==> config.mk <==
export PLATFORM = ihp-sg13g2
export DESIGN_NAME = traffic_light_scheduler
export DESIGN_NICKNAME = d
export VERILOG_FILES = /design/src/rtl/car_types_pkg.sv /design/src/rtl/traffic_light_scheduler_phase_timer.sv /design/src/rtl/traffic_light_scheduler.sv
export SDC_FILE = /design/constraint.sdc
export NUM_CORES = 1
export LEC_CHECK = 0
export ABC_AREA = 1
export ABC_CLOCK_PERIOD_IN_PS = 1100
export BUFFER_PORTS_ARGS = -buffer_cell sg13g2_buf_2
export CAP_MARGIN = 10
export CELL_PAD_IN_SITES_DETAIL_PLACEMENT = 0
export CELL_PAD_IN_SITES_GLOBAL_PLACEMENT = 2
export CORE_AREA = 18 18 81 84
export DETAILED_ROUTE_END_ITERATION = 7
export DIE_AREA = 0 0 99 102
export PLACE_DENSITY_LB_ADDON = 0.1
export SYNTH_ARGS = -nofsm -noshare
export SYNTH_HDL_FRONTEND = slang
export SYNTH_HIERARCHICAL = 1
export SYNTH_SLANG_ARGS = --single-unit
==> constraint.sdc <==
create_clock -name clk -period 1.1 [get_ports clk]
set_input_delay 0.165 -clock clk [delete_from_list [all_inputs] [get_ports clk]]
set_output_delay 0.165 -clock clk [all_outputs]
set_load 0.03 [all_outputs]
==> src/rtl/car_types_pkg.sv <==
// Shared types for the crossing: lane counters, light encoding and the
// scheduler's state and lane-select enums.
package car_types_pkg;

  // Waiting-car count per lane, 0..10.
  localparam int CAR_COUNT_MAX = 10;
  typedef logic [3:0] car_counter_t;

  // Light driven into each car_lane.
  typedef enum logic [1:0] {
    RED    = 2'd0,
    YELLOW = 2'd1,
    GREEN  = 2'd2
  } strafic_light_t;

  // Scheduler phase, also exported for debug.
  typedef enum logic [2:0] {
    ALL_RED  = 3'd0,
    GREEN_A  = 3'd1,
    YELLOW_A = 3'd2,
    GREEN_B  = 3'd3,
    YELLOW_B = 3'd4
  } sched_state_t;

  // Lane preference for the next green.
  typedef enum logic {
    LANE_A = 1'b0,
    LANE_B = 1'b1
  } lane_sel_t;

  // Largest of three phase lengths; sizes the shared phase timer.
  function automatic int max3(input int a, input int b, input int c);
    int m;
    m = (a > b) ? a : b;
    return (m > c) ? m : c;
  endfunction

endpackage

==> src/rtl/traffic_light_scheduler_phase_timer.sv <==
// Saturating up-counter with synchronous clear. Counts cycles spent in the
// current scheduler phase; the FSM does all threshold compares.
module phase_timer #(
  parameter int               WIDTH = 4,
  parameter logic [WIDTH-1:0] SAT   = '1
) (
  input  logic             clk,
  input  logic             rst,
  input  logic             clr_i,
  output logic [WIDTH-1:0] count_o
);

  logic [WIDTH-1:0] count_q;
  logic [WIDTH-1:0] count_d;

  // Clear wins; otherwise count up and stick at SAT so it never wraps.
  always_comb begin
    count_d = count_q;
    if (clr_i) begin
      count_d = '0;
    end else if (count_q != SAT) begin
      count_d = count_q + 1'b1;
    end
  end

  // Count register.
  always_ff @(posedge clk) begin
    if (rst) begin
      count_q <= '0;
    end else begin
      count_q <= count_d;
    end
  end

  assign count_o = count_q;

endmodule

==> src/rtl/traffic_light_scheduler.sv <==
// Two-lane crossing scheduler. Moore FSM choosing which lane gets GREEN from
// the lane car counts, with min/max green, fixed yellow, all-red clearance
// and an all-red hold request. Lights decode the state register directly.
module traffic_light_scheduler
  import car_types_pkg::*;
#(
  parameter int MIN_GREEN    = 4,
  parameter int MAX_GREEN    = 8,
  parameter int YELLOW_TIME  = 2,
  parameter int ALL_RED_TIME = 1
) (
  input  logic           clk,
  input  logic           rst,
  input  car_counter_t   car_count_a,
  input  car_counter_t   car_count_b,
  input  logic           hold_all_red,
  output strafic_light_t light_a,
  output strafic_light_t light_b,
  output sched_state_t   phase
);

  // Timer only needs to reach the longest threshold, then it saturates.
  localparam int TMAX = max3(MAX_GREEN, YELLOW_TIME, ALL_RED_TIME);
  localparam int TW   = $clog2(TMAX) + 1;
  localparam logic [TW-1:0] T_SAT = TW'(TMAX - 1);

  sched_state_t    state_q, state_d;
  lane_sel_t       next_lane_q, next_lane_d;
  logic [TW-1:0]   timer_q;
  logic            timer_clr;
  logic            a_busy, b_busy;
  logic            pref_busy, other_busy;
  int              t;

  assign a_busy     = (car_count_a != '0);
  assign b_busy     = (car_count_b != '0);
  assign pref_busy  = (next_lane_q == LANE_A) ? a_busy : b_busy;
  assign other_busy = (next_lane_q == LANE_A) ? b_busy : a_busy;
  assign t          = int'(timer_q);

  // Timer restarts on every state change.
  assign timer_clr = (state_d != state_q);

  phase_timer #(
    .WIDTH (TW),
    .SAT   (T_SAT)
  ) u_phase_timer (
    .clk     (clk),
    .rst     (rst),
    .clr_i   (timer_clr),
    .count_o (timer_q)
  );

  // Next-state and next-lane selection.
  always_comb begin
    state_d     = state_q;
    next_lane_d = next_lane_q;
    unique case (state_q)
      ALL_RED: begin
        if (t >= ALL_RED_TIME - 1 && !hold_all_red) begin
          if (pref_busy) begin
            state_d = (next_lane_q == LANE_A) ? GREEN_A : GREEN_B;
          end else if (other_busy) begin
            state_d = (next_lane_q == LANE_A) ? GREEN_B : GREEN_A;
          end
        end
      end
      GREEN_A: begin
        if (hold_all_red || (t >= MIN_GREEN - 1 && !a_busy) ||
            (t >= MAX_GREEN - 1 && b_busy)) begin
          state_d = YELLOW_A;
        end
      end
      YELLOW_A: begin
        if (t == YELLOW_TIME - 1) begin
          state_d     = ALL_RED;
          next_lane_d = LANE_B;
        end
      end
      GREEN_B: begin
        if (hold_all_red || (t >= MIN_GREEN - 1 && !b_busy) ||
            (t >= MAX_GREEN - 1 && a_busy)) begin
          state_d = YELLOW_B;
        end
      end
      YELLOW_B: begin
        if (t == YELLOW_TIME - 1) begin
          state_d     = ALL_RED;
          next_lane_d = LANE_A;
        end
      end
      default: begin
        state_d = ALL_RED;
      end
    endcase
  end

  // State and lane-preference registers; reset drops any lane straight to RED.
  always_ff @(posedge clk) begin
    if (rst) begin
      state_q     <= ALL_RED;
      next_lane_q <= LANE_A;
    end else begin
      state_q     <= state_d;
      next_lane_q <= next_lane_d;
    end
  end

  // Light decode from the current state only.
  always_comb begin
    light_a = RED;
    light_b = RED;
    unique case (state_q)
      GREEN_A:  light_a = GREEN;
      YELLOW_A: light_a = YELLOW;
      GREEN_B:  light_b = GREEN;
      YELLOW_B: light_b = YELLOW;
      default: begin
        light_a = RED;
        light_b = RED;
      end
    endcase
  end

  assign phase = state_q;

endmodule

# == After elaboration in Yosys (flattened, before gate mapping) ==
# Cells that the tools add are included.
# Widths: inputs -> output; s select.
# op_classes
n_reduce_logical,19
mux,16
n_addsub,1
eq_ne,9
magnitude_cmp,3
# op_table
op,count
$mux 3,6
$pmux 3 s4,1
$pmux 2 s2,2
$reduce_bool 4->1,2
$eq 3x2->1 const B,2
$logic_and 1x1->1,5
$add 4x1->4 const B,1
$eq 4x2->1 const B,1
$ge 4x1->1 const B,1
$ge 4x2->1 const B,1
$ge 4x3->1 const B,1
$logic_or 1x1->1,4
$mux 1,4
$mux 2,2
$ne 2x2->1 const B,2
$ne 4x3->1 const B,1
$reduce_or 2->1,2
$eq 3x1->1 const B,1
$eq 3x3->1 const B,1
$logic_not 1->1,3
$logic_not 3->1,1
$ne 3x3->1,1
$reduce_and 3->1,1
$pmux 1 s2,1
$reduce_bool 2->1,1
# totals
inputBits,11
reg_bits,8
output_inout_bits,7
wordCells,51

# == Longest topological paths before layout ==
# Gate-level depths: netlist of the first run.
# depth
ltp_word,9
mapped_depth,14
mapped_depth_nobuf,14

# == By module ==
# Netlist of the first run, hierarchy kept.
# modules_own_cells
mod,instances,cells_each,seq_area_each_um2,area_each_um2
traffic_light_scheduler,1,60,196.0,714.8
phase_timer,1,21,196.0,350.2

# == Least setup slack after synthesis of the first run ==
# Ideal clock, no wire load.
# synth_timing
path_kind,register to register
startpoint,"reg state_q[0], in the netlist phase[0]"
endpoint,"reg u_phase_timer.count_q[2], in the netlist u_phase_timer/count_o[2]"
setup_slack_ps,-209
stages_incl_launch_ff,10
setup_time_ps,116
t_arrival_ps,1193
required_time_ps,984
period_less_slack_ps,1309
path_buffers,0
path_cell_list,dfrbpq_1 > inv_1 > nor3_2 > nand3_1 > nand3_1 > nand3_1 > nor2_2 > inv_1 > a21oi_1 > and2_1
# synth_between
elab_chain_cells,6
elab_cells_between_ends,15
cone_classes,eq/ne (5); mux (7); reduce/logical (3)
# synth_lines
element,line_no,source
"start, declared",traffic_light_scheduler.sv:27,"sched_state_t state_q, state_d;"
"start signal, assigned",traffic_light_scheduler.sv:104,state_q <= state_d;
$mux 3,traffic_light_scheduler.sv:63,end else if (other_busy) begin
$mux 3,traffic_light_scheduler.sv:61,if (pref_busy) begin
$mux 3,traffic_light_scheduler.sv:60,if (t >= ALL_RED_TIME - 1 && !hold_all_red) begin
$pmux 3 s4,traffic_light_scheduler.sv:58,unique case (state_q)
$ne 3x3->1 (*),traffic_light_scheduler.sv:42,assign timer_clr = (state_d != state_q);
via timer_clr,traffic_light_scheduler.sv:30,logic timer_clr;
$reduce_or 2->1 (no source line) (*),n/a,
"end signal, assigned",traffic_light_scheduler_phase_timer.sv:31,count_q <= count_d;
"end, declared",traffic_light_scheduler_phase_timer.sv:13,logic [WIDTH-1:0] count_q;
# The timed path passes the listed nets; every way through them passes the cells marked *.
# A chain may end at the register's enable or synchronous reset.

# == Final worst setup path of the first run ==
# layout_timing
startpoint,"reg u_phase_timer.count_q[2], in the netlist u_phase_timer/count_o[2]"
endpoint,"reg u_phase_timer.count_q[2], in the netlist u_phase_timer/count_o[2]"
# layout_between
elab_chain_cells,8
elab_cells_between_ends,22
cone_classes,add/sub (1); order compare (3); eq/ne (3); mux (5); reduce/logical (10)
# layout_lines
element,line_no
$ge 4x2->1,"traffic_light_scheduler.sv:69, traffic_light_scheduler.sv:81"
$logic_and 1x1->1 (on tied branches),"traffic_light_scheduler.sv:69, traffic_light_scheduler.sv:81"
$logic_or 1x1->1 (on tied branches) (2 in a row),"traffic_light_scheduler.sv:69, traffic_light_scheduler.sv:81"
$mux 3 (on tied branches),"traffic_light_scheduler.sv:69, traffic_light_scheduler.sv:81"
$pmux 3 s4 (*),traffic_light_scheduler.sv:58
$ne 3x3->1 (*),traffic_light_scheduler.sv:42
via timer_clr,traffic_light_scheduler.sv:30
$reduce_or 2->1 (no source line) (*),n/a
# Marked as above.

==> results.toml, run 1 <==
[worst_setup_path]
most_used_cell_cp = "nand2_2"
cp-start-kind = "flop"
worstSetupEndpointType = "flop"
worstReg2RegStart = "u_phase_timer/count_o[2]"
critical_path.startpoint = "u_phase_timer/count_o[2]"
critPathMaxFanout = 3
critPathSlowestCell = "dfrbpq_2"
path_depth_of_the_worst_reg2reg_path = 14
r2r_slack_ns = -0.05
worstPathRequired_ns = 1.16
regToRegEndpoint = "u_phase_timer/count_o[2]"
crit_path_to = "u_phase_timer/count_o[2]"
worst-setup-path-type = "reg -> reg"
critical_path_arrival_ns = 1.20
worstPathCellList = "nor2_2 -> nand2_2 -> inv_2 -> nor2_1 -> nor2b_2 -> nand2_2 -> nand2_2 -> nand2_2 -> nor2_2 -> nand3_1 -> nor2_2 -> inv_2 -> a21oi_2 -> and2_1"
crit_path_max_incr_delay_ns = 0.20

[clock_tree]
cts_sinks = 8
clock-root-buffer = "buf_2"
cts_tree = "built"
clk_transition_reported_paths_ns = 0.06
clock_latency_of_the_later_clocked_register_in_the_worst_skew_pair_ns = 0.16
cts_hold_buf = 0
cts.path.max_buffers = 2
htreeDepth = 1
cts_inserted_buffers = 3

[finish]
n_antenna_cell = 0
finalCoreUtilization_pct = 36.79
register_area_um2 = 401.0
drive_above_1_share_pct = 43.31
final.fill_count = 294
finish.cell_count_without_fillers = 127
final_cell_mix = "20 x buf_2, 20 x buf_1, 11 x nand2_2"
final_nets = 139
multiInputGateArea_um2 = 624.2
layout-area-overhead-vs-synth_pct = 38.50

[placed_design]
detailedPlacementHpwl_mm = 1.848
place.detailed.instances = 119
placer_congestion = 0.4513
portBuffers = 17

[floorplanning]
fp.dieH_um = 102
rows = 17
dieArea_um2 = 10100
floorplan.die.width_um = 99
well_tap_count = 0
boundaryPins = 18
floorplan.initialDensity_pct = 26.56
core-area_um2 = 4010

[routing]
detail_route.iter0.violations = 29
routed_via_density = 4.898
drt-total-wl_mm = 2.291
detail_route.wl_per_cell_um = 18.04
dr_total_vias = 622
drt_pass1_iterations = 4
drc_errors = 0
ant_nets = 0

[power]
power-per-cell-area_nw_per_um2 = 517.6
post-layout-total-power_uw = 763.5
power_leakage_nw = 159.6
peakVddDrop_v = 0.004316

[timing]
transition_time_of_the_tightest_slew_check_pin_ns = 0.2051
fmaxAchievable_mhz = 873.2
worst_hold_slack_ns = 0.1675
layout_worst_path_cycle_share_pct = 104.1
grt_setup_unrepaired = "yes"
report.final.hold_viol_count = 0
worst_slew_margin_rel_pct = 91.82
fanout_violations = 0
finalSetupViolCount = 4
timing.final.ws_setup_ns = -0.04517
post-route-min-period_ns = 1.145
final_max_slew_viol_count = 0
timing.clock.skew_ns = 0.009295

[yosys]
postSynthCellCount = 81
yosys.cell_types.count = 21
synth.ff_latch_count = 8
ys_warn_count = 4
yosysSeqAreaShare_pct = 36.80
postSynthAreaPerCell_um2 = 13.15
synth_top_cell_area_share_pct = 36.80
synth_top_area_cell = "dfrbpq_1"
cell_types_with_the_largest_area_share_after_synthesis = "dfrbpq_1 37%, nand2_2 10%, nor2_1 6.8%"
synth_area_um2 = 1065

[global_route]
grt_usage_pct = 3.358
initial_antenna_violation_count = 0
globalRoutemetal2Util_pct = 8.980
grt_pass1_vias = 619
grt_most_used_layer = "Metal2"
maximum_number_of_pins_on_one_net_before_global_route_repair = 8
grt_first_pass_wirelength_mm = 3.614
global_route.usage.metal3_pct = 4.868
grt_overflow = 0
grt.metal4_usage_pct = 0

[run]
number_of_max_capacitance_violations_reported = 0

[hold_path]
worst_hold_path_type = "in -> reg"

[run_status]
outcome = "finished with violations"
failed_checks = "negative setup slack"
[cells by family (layout without fill, tap and decap cells)]
group,count (synthesis),after routing,synth area share (%)
AOI/OAI and AO/OA,7,7,6.130
xor gates and xnor gates,1,1,1.363
buffers and inverters,10,50,5.452
DFF,8,8,36.80
other,2,8,1.363
and+or+nand+nor,53,53,48.89
[registers in the layout (all words and copies together) (netlist names)]
register and cells:
u_phase_timer/count_o 4, next_lane_q 1, phase 3
[where the power goes]
| part | internal (mW) | switching [mW] |
|---|---|---|
| sequential | 0.422 | 0.0139 |
| clock | 0.0643 | 0.0743 |
| combinational | 0.0819 | 0.107 |
[area by class of cell]
type,instances,area share (%)
Clock buffer,4,2.337
Multi-Input combinational cell,61,42.31
Timing Repair Buffer,36,19.80
Inverter,10,4.428
Sequential cell,8,27.18
Tie cell,8,3.936
[routing by layer]
layer | share of wire, % | vias to the layer above | routed length, um
Metal3 | 44 | 11 | 1014
Metal1 | - | 351 | -
Metal5 | 0 | - | 0
Metal4 | 3.8 | 0 | 88
Metal2 | 52 | 260 | 1189
[worst min-delay path by stage]
stage	startpoint	end	slack, ns	depth (start not counted)
3_3_place_gp	next_lane_q	next_lane_q	0.32	2
2_1_floorplan	rst	phase[0]	0.22	1
6_report	rst	phase[2]	0.17	2
3_5_place_dp	next_lane_q	next_lane_q	0.33	2
5_1_grt	rst	phase[2]	0.16	2
4_1_cts	rst	phase[2]	0.16	2
[synth_stat cells]
cell / instances
a21oi_1: 4
nor4_1: 1
nor2b_2: 1
dfrbpq_1: 8
nand3_1: 6
inv_1: 8
nand3b_1: 1
tiehi: 2
nor2_2: 6
a22oi_1: 1
o21ai_1: 2
nand2_1: 7
and2_1: 1
nor2_1: 10
and3_1: 1
xor2_1: 1
nor3_1: 1
nand2_2: 10
nor3_2: 4
nor2b_1: 4
inv_2: 2
[stage by stage]
stage          cell area (um2)  worst slack [ns]  setup TNS [ns]
2_1_floorplan             1121          -0.09155         -0.1480
3_3_place_gp              1384          -0.06825         -0.1545
3_5_place_dp              1384          -0.07386         -0.1757
4_1_cts                   1441          -0.06263         -0.1733
5_1_grt                   1475           -0.1756         -0.6646
6_report                  1475          -0.04517         -0.1195
[worst max-delay path: cells and delay by family, from the launching register on]
kind | cells | cell delay [ns]
and+or+nand+nor | 11 | 0.69
DFF | 1 | 0.20
AOI/OAI and AO/OA | 1 | 0.05
buffers and inverters | 2 | 0.09
[repair_timing]
action | in CTS | in global routing
setup endpoints to repair | 4 | 4
gates resized for setup | 4 | 3
pin swaps | 4 | 5
gates cloned | 0 | 0
setup buffers | 1 | 3
No activity file was read; power rests on OpenSTA's default activity.
==> run 2: changes to the inputs <==
--- a/config.mk
+++ b/config.mk
@@ -5,7 +5,7 @@
 export SDC_FILE = /design/constraint.sdc
 export NUM_CORES = 1
 export LEC_CHECK = 0
-export ABC_AREA = 1
+export ABC_AREA = 0
 export ABC_CLOCK_PERIOD_IN_PS = 1100
 export BUFFER_PORTS_ARGS = -buffer_cell sg13g2_buf_2
 export CAP_MARGIN = 10
==> run 2 against run 1 <==
Effect of this change: critical path depth decreased by 5; critical path type is now in -> reg; combinational power decreased by 30%; clock-buffer cell count unchanged; the flow now finishes without violations; largest cell class unchanged; largest power group unchanged; highest routed layer unchanged.
==> results.toml, run 2 <==
[global_route]
grt_pass1_vias = 695
grt_usage_pct = 3.327
grt_first_pass_wirelength_mm = 3.722
grt_overflow = 0
initial_antenna_violation_count = 0
maximum_number_of_pins_on_one_net_before_global_route_repair = 7

[placed_design]
portBuffers = 17
placed_cell_area_um2 = 1355
placer_congestion = 0.4556
detailedPlacementHpwl_mm = 1.923
preCtsSetupSlack_ns = -0.2078
place.detailed.instances = 117

[power]
post-layout-total-power_uw = 688.2
power-per-cell-area_nw_per_um2 = 477.7
power_leakage_nw = 163.2
peakVddDrop_v = 0.004902

[timing]
final_max_slew_viol_count = 0
worst_hold_slack_ns = 0.1837
fmaxAchievable_mhz = 915.8
timing.final.ws_setup_ns = 0.008064
layout_worst_path_cycle_share_pct = 99.27
grt_setup_unrepaired = "yes"
finalSetupViolCount = 0
worst_slew_margin_rel_pct = 93.77
report.final.hold_viol_count = 0
post-route-min-period_ns = 1.092
fanout_violations = 0
timing.clock.skew_ns = 0.005777
setup_total_negative_slack_ns = 0
transition_time_of_the_tightest_slew_check_pin_ns = 0.1562

[run_status]
outcome = "finished, final reports clean"

[worst_setup_path]
worstSetupEndpointType = "flop"
most_used_cell_cp = "o21ai_1"
worstPathRequired_ns = 1.14
crit_path_max_incr_delay_ns = 0.26
r2r_slack_ns = 0.02
critical_path.startpoint = "car_count_b[1]"
worstReg2RegStart = "u_phase_timer/count_o[1]"
path_depth_of_the_worst_reg2reg_path = 8
critPathMaxFanout = 5
crit_path_to = "u_phase_timer/count_o[1]"
worst-setup-path-type = "in -> reg"
cp-start-kind = "input port"
worstPathCellList = "buf_2 -> or4_1 -> o21ai_1 -> nor2_1 -> o21ai_1 -> nand4_1 -> nor2_2 -> o21ai_1 -> nor2_1"
critical_path_arrival_ns = 1.13
critPathSlowestCell = "or4_1"
regToRegEndpoint = "phase[1]"

[yosys]
ys_warn_count = 4
synth_top_cell_area_share_pct = 39.78
yosys.cell_types.count = 24
synth_area_um2 = 985.2
postSynthAreaPerCell_um2 = 13.88
commonest_cells_post_synth = "8 x a21oi_1, 8 x dfrbpq_1, 8 x o21ai_1"
postSynthCellCount = 71
cell_types_with_the_largest_area_share_after_synthesis = "dfrbpq_1 40%, a21oi_1 7.4%, o21ai_1 7.4%"
synth_top_flop_cell = "dfrbpq_1"
yosysSeqAreaShare_pct = 39.78
synth.ff_latch_count = 8
synth_top_area_cell = "dfrbpq_1"

[finish]
drive_above_1_share_pct = 28.23
layout_commonest_cell = "buf_1"
finish.cell_count_without_fillers = 124
finalCoreUtilization_pct = 35.93
final.fill_count = 282
layout-area-overhead-vs-synth_pct = 46.22
largest_register_ffs = 4
final_cell_mix = "27 x buf_1, 20 x buf_2, 8 x a21oi_1, 8 x o21ai_1, 8 x tiehi"
n_antenna_cell = 0
final_nets = 136
finish.instance_area_um2 = 1441

[floorplanning]
floorplan.initialDensity_pct = 24.57
well_tap_count = 0
rows = 17
dieArea_um2 = 10100
boundaryPins = 18
fp.dieH_um = 102
floorplan.die.width_um = 99
core-area_um2 = 4010

[clock_tree]
clock-root-buffer = "buf_2"
clk_transition_reported_paths_ns = 0.05
htreeDepth = 1
cts_sinks = 8
cts_tree = "built"
cts_hold_buf = 0
clock_latency_of_the_later_clocked_register_in_the_worst_skew_pair_ns = 0.15
cts.path.max_buffers = 2
cts_inserted_buffers = 3

[routing]
drt-total-wl_mm = 2.241
metal3RoutedLength_mm = 1.116
drt_pass1_iterations = 2
metal4RoutedLength_um = 10
routed_via_density = 5.129
detail_route.wl_per_cell_um = 18.07
dr_total_vias = 636
detail_route.iter0.violations = 15
drc_errors = 0
drt-metal2-wl_mm = 1.113
ant_nets = 0

[hold_path]
worst_hold_path_type = "in -> reg"

[run]
number_of_max_capacitance_violations_reported = 0
run 2: changes by cell type after synthesis, moves of 4 or more:
cell and change:
nand2_2 -8, and2_1 +4, o21ai_1 +6, a21oi_1 +4, nor2_1 -5, nor2_2 -5
run 2: final cells by class:
| class | instances | area [um2] | share of cell area, % |
|---|---|---|---|
| inverter | 6 | 32.66 | 2.267 |
| multi-input combinational | 55 | 569.7 | 39.55 |
| tie | 8 | 58.06 | 4.030 |
| timing repair buffer | 43 | 342.9 | 23.80 |
| sequential | 8 | 402.8 | 27.96 |
| clock buffer | 4 | 34.47 | 2.393 |
run 2: how the worst min path moves through the flow:
stage / end / slack, ns / cells past startpoint / start
floorplan: phase[0] / 0.22 / 1 / rst
global route: phase[0] / 0.18 / 2 / rst
global placement: next_lane_q / 0.28 / 2 / next_lane_q
finish: phase[0] / 0.18 / 2 / rst
CTS: phase[0] / 0.19 / 2 / rst
detailed placement: next_lane_q / 0.29 / 2 / next_lane_q
run 2: power by group:
part | internal [mW] | switching [mW] | total [mW]
clock network | 0.0641 | 0.0636 | 0.128
registers | 0.417 | 0.0103 | 0.427
logic | 0.0577 | 0.0757 | 0.133
run 2: cell families after synthesis:
kind of cell | Yosys count | share of synthesized area (%)
DFF | 8 | 39.78
buffers and inverters | 6 | 3.315
and+or+nand+nor | 36 | 36.83
other | 2 | 1.473
AOI/OAI and AO/OA | 19 | 18.60
run 2: metal layers:
layer,up-vias,global-route usage [%],part of all wire (%)
Metal1,356,-,-
Metal2,278,7.663,50
Metal3,2,5.797,50
Metal4,0,0,0.45
Metal5,-,0,0
run 2: critical path: cells and delay by family:
family                 cells  cell delay (ns)
AOI/OAI and AO/OA          3             0.26
and+or+nand+nor            5             0.65
buffers and inverters      1             0.06
run 2: repair_timing:
action / in CTS / in global routing
pin swaps: 9 / 2
endpoints found under the setup margin: 4 / 6
setup buffers: 3 / 0
gates resized for setup: 4 / 3
==> run 3: changes to the inputs <==
--- a/config.mk
+++ b/config.mk
@@ -12,9 +12,10 @@
 export CELL_PAD_IN_SITES_DETAIL_PLACEMENT = 0
 export CELL_PAD_IN_SITES_GLOBAL_PLACEMENT = 2
 export CORE_AREA = 18 18 81 84
+export CTS_BUF_LIST = sg13g2_buf_8
 export DETAILED_ROUTE_END_ITERATION = 7
 export DIE_AREA = 0 0 99 102
-export PLACE_DENSITY_LB_ADDON = 0.1
+export PLACE_DENSITY = 0.76
 export SYNTH_ARGS = -nofsm -noshare
 export SYNTH_HDL_FRONTEND = slang
 export SYNTH_HIERARCHICAL = 1
==> run 3 against run 2 <==
Effect of this change: the flow now finishes with violations (negative setup slack); die area did not move; fmax shrank 2.1%; clock-buffer cell count fell by 1.
==> results.toml, run 3 (synthesized netlist as in run 2, its figures left out) <==
[worst_setup_path]
crit_path_max_incr_delay_ns = 0.23
path_depth_of_the_worst_reg2reg_path = 7
cp-start-kind = "input port"
worstPathCellList = "buf_16 -> or4_1 -> o21ai_1 -> nor2_1 -> o21ai_1 -> nand4_1 -> buf_1 -> nor4_2"
worst-setup-path-type = "in -> reg"
critPathSlowestCell = "or4_1"
critical_path_arrival_ns = 1.10
r2r_slack_ns = -0.01
worstSetupEndpointType = "flop"
most_used_cell_cp = "o21ai_1"
critPathMaxFanout = 3
worstReg2RegStart = "u_phase_timer/count_o[1]"
worstPathRequired_ns = 1.09
regToRegEndpoint = "u_phase_timer/count_o[2]"

[floorplanning]
floorplan.die.width_um = 99
fp.dieH_um = 102
dieArea_um2 = 10100
floorplan.initialDensity_pct = 24.57
well_tap_count = 0
core-area_um2 = 4010
rows = 17
boundaryPins = 18

[finish]
finish.cell_count_without_fillers = 120
final_cell_mix = "21 x buf_1, 17 x buf_2, 8 x o21ai_1, 8 x tiehi, 7 x inv_1"
largest_register_ffs = 4
layout-area-overhead-vs-synth_pct = 52.67
final_nets = 132
layout_commonest_cell = "buf_1"
n_antenna_cell = 0
drive_above_1_share_pct = 30.83

[timing]
fanout_violations = 0
report.final.hold_viol_count = 0
transition_time_of_the_tightest_slew_check_pin_ns = 0.2146
worst_hold_slack_ns = 0.2231
timing.clock.skew_ns = 0.001072
layout_worst_path_cycle_share_pct = 101.4
timing.final.ws_setup_ns = -0.01521
worst_slew_margin_rel_pct = 91.44
grt_setup_unrepaired = "yes"
fmaxAchievable_mhz = 896.7
post-route-min-period_ns = 1.115
finalSetupViolCount = 3
final_max_slew_viol_count = 0

[routing]
routed_via_density = 5.267
ant_nets = 0
detail_route.iter0.violations = 41
dr_total_vias = 632
drt_pass1_iterations = 4
drt-total-wl_mm = 2.190
detail_route.wl_per_cell_um = 18.25
drc_errors = 0

[clock_tree]
cts_sinks = 8
cts_hold_buf = 0
cts.path.max_buffers = 2
clk_transition_reported_paths_ns = 0.02
htreeDepth = 1
cts_tree = "built"
cts_inserted_buffers = 3
clock_latency_of_the_later_clocked_register_in_the_worst_skew_pair_ns = 0.12
clock-root-buffer = "buf_8"

[global_route]
grt_usage_pct = 3.212
maximum_number_of_pins_on_one_net_before_global_route_repair = 7
grt_overflow = 0
initial_antenna_violation_count = 0
grt_first_pass_wirelength_mm = 3.628
grt_pass1_vias = 641

[power]
post-layout-total-power_uw = 850.1
power-per-cell-area_nw_per_um2 = 565.2
peakVddDrop_v = 0.004492
power_leakage_nw = 161.8

[placed_design]
placer_congestion = 0.4550
detailedPlacementHpwl_mm = 1.849
place.detailed.instances = 114
portBuffers = 17

[run_status]
failed_checks = "negative setup slack"
outcome = "finished with violations"

[hold_path]
hold-path-endpoint = "phase[2]"
worst_hold_path_type = "in -> reg"
hold_path_depth = 2
hold_path_startpoint = "rst"

[run]
number_of_max_capacitance_violations_reported = 0
==> run 3: cell count changes in the layout (fill, tap and decap cells not counted), sizes merged <==
cell  change
buf       -5
inv       +1
==> run 3: stage by stage <==
step	setup slack (ns)	area, um2	utilization [%]	setup TNS, ns
final	-0.01521	1504	37.51	-0.02070
after global routing	-0.1223	1504	37.51	-0.4252
after CTS	-0.03703	1491	37.19	-0.1672
after detailed placement	-0.1660	1334	33.26	-0.6392
after global placement	-0.1598	1334	33.26	-0.6319
after floorplan	-0.03622	1034	-	-0.05749
==> run 3: how the worst max path moves through the flow <==
| stage | endpoint | start | depth (start not counted) |
|---|---|---|---|
| 2_1_floorplan | u_phase_timer/count_o[3] | car_count_b[1] | 7 |
| 3_3_place_gp | u_phase_timer/count_o[2] | car_count_a[2] | 8 |
| 3_5_place_dp | u_phase_timer/count_o[2] | car_count_a[2] | 8 |
| 4_1_cts | u_phase_timer/count_o[2] | car_count_b[1] | 8 |
| 5_1_grt | u_phase_timer/count_o[2] | u_phase_timer/count_o[3] | 8 |
| 6_report | u_phase_timer/count_o[2] | car_count_b[1] | 8 |
==> run 3: routing by layer <==
metal   GRT usage [%]  wire, um  vias up
Metal5              0         0        -
Metal1              -         -      349
Metal2          9.027      1217      270
Metal3          4.311       927       13
Metal4              0        44        0
==> run 3: timing repair <==
action / CTS / global route
setup buffers: 5 / 2
pin swaps: 1 / 3
cloned: 0 / 0
endpoints found under the setup margin: 4 / 7
gates resized for setup: 4 / 7
==> run 3: final cells by class <==
cell class              instances  area (um2)
repair buffers                 39       352.0
inverters                       6       32.66
clock inverters                 1       5.443
multi-input cells              55       587.9
flip-flops and latches          8       397.4
tie cells                       8       58.06
fillers                       274        2506
clock buffers                   3       70.76
==> run 3: power by group <==
group | total, mW | internal [mW] | switching (mW)
clock | 0.283 | 0.203 | 0.0800
sequential | 0.428 | 0.418 | 0.0108
combinational | 0.139 | 0.0612 | 0.0774
total | 0.850 | 0.682 | 0.168
==> run 3: critical path: cells and delay by family <==
kind / cells / cell delay, ns
AOI/OAI and AO/OA: 2 / 0.19
buffers and inverters: 2 / 0.17
and+or+nand+nor: 4 / 0.57
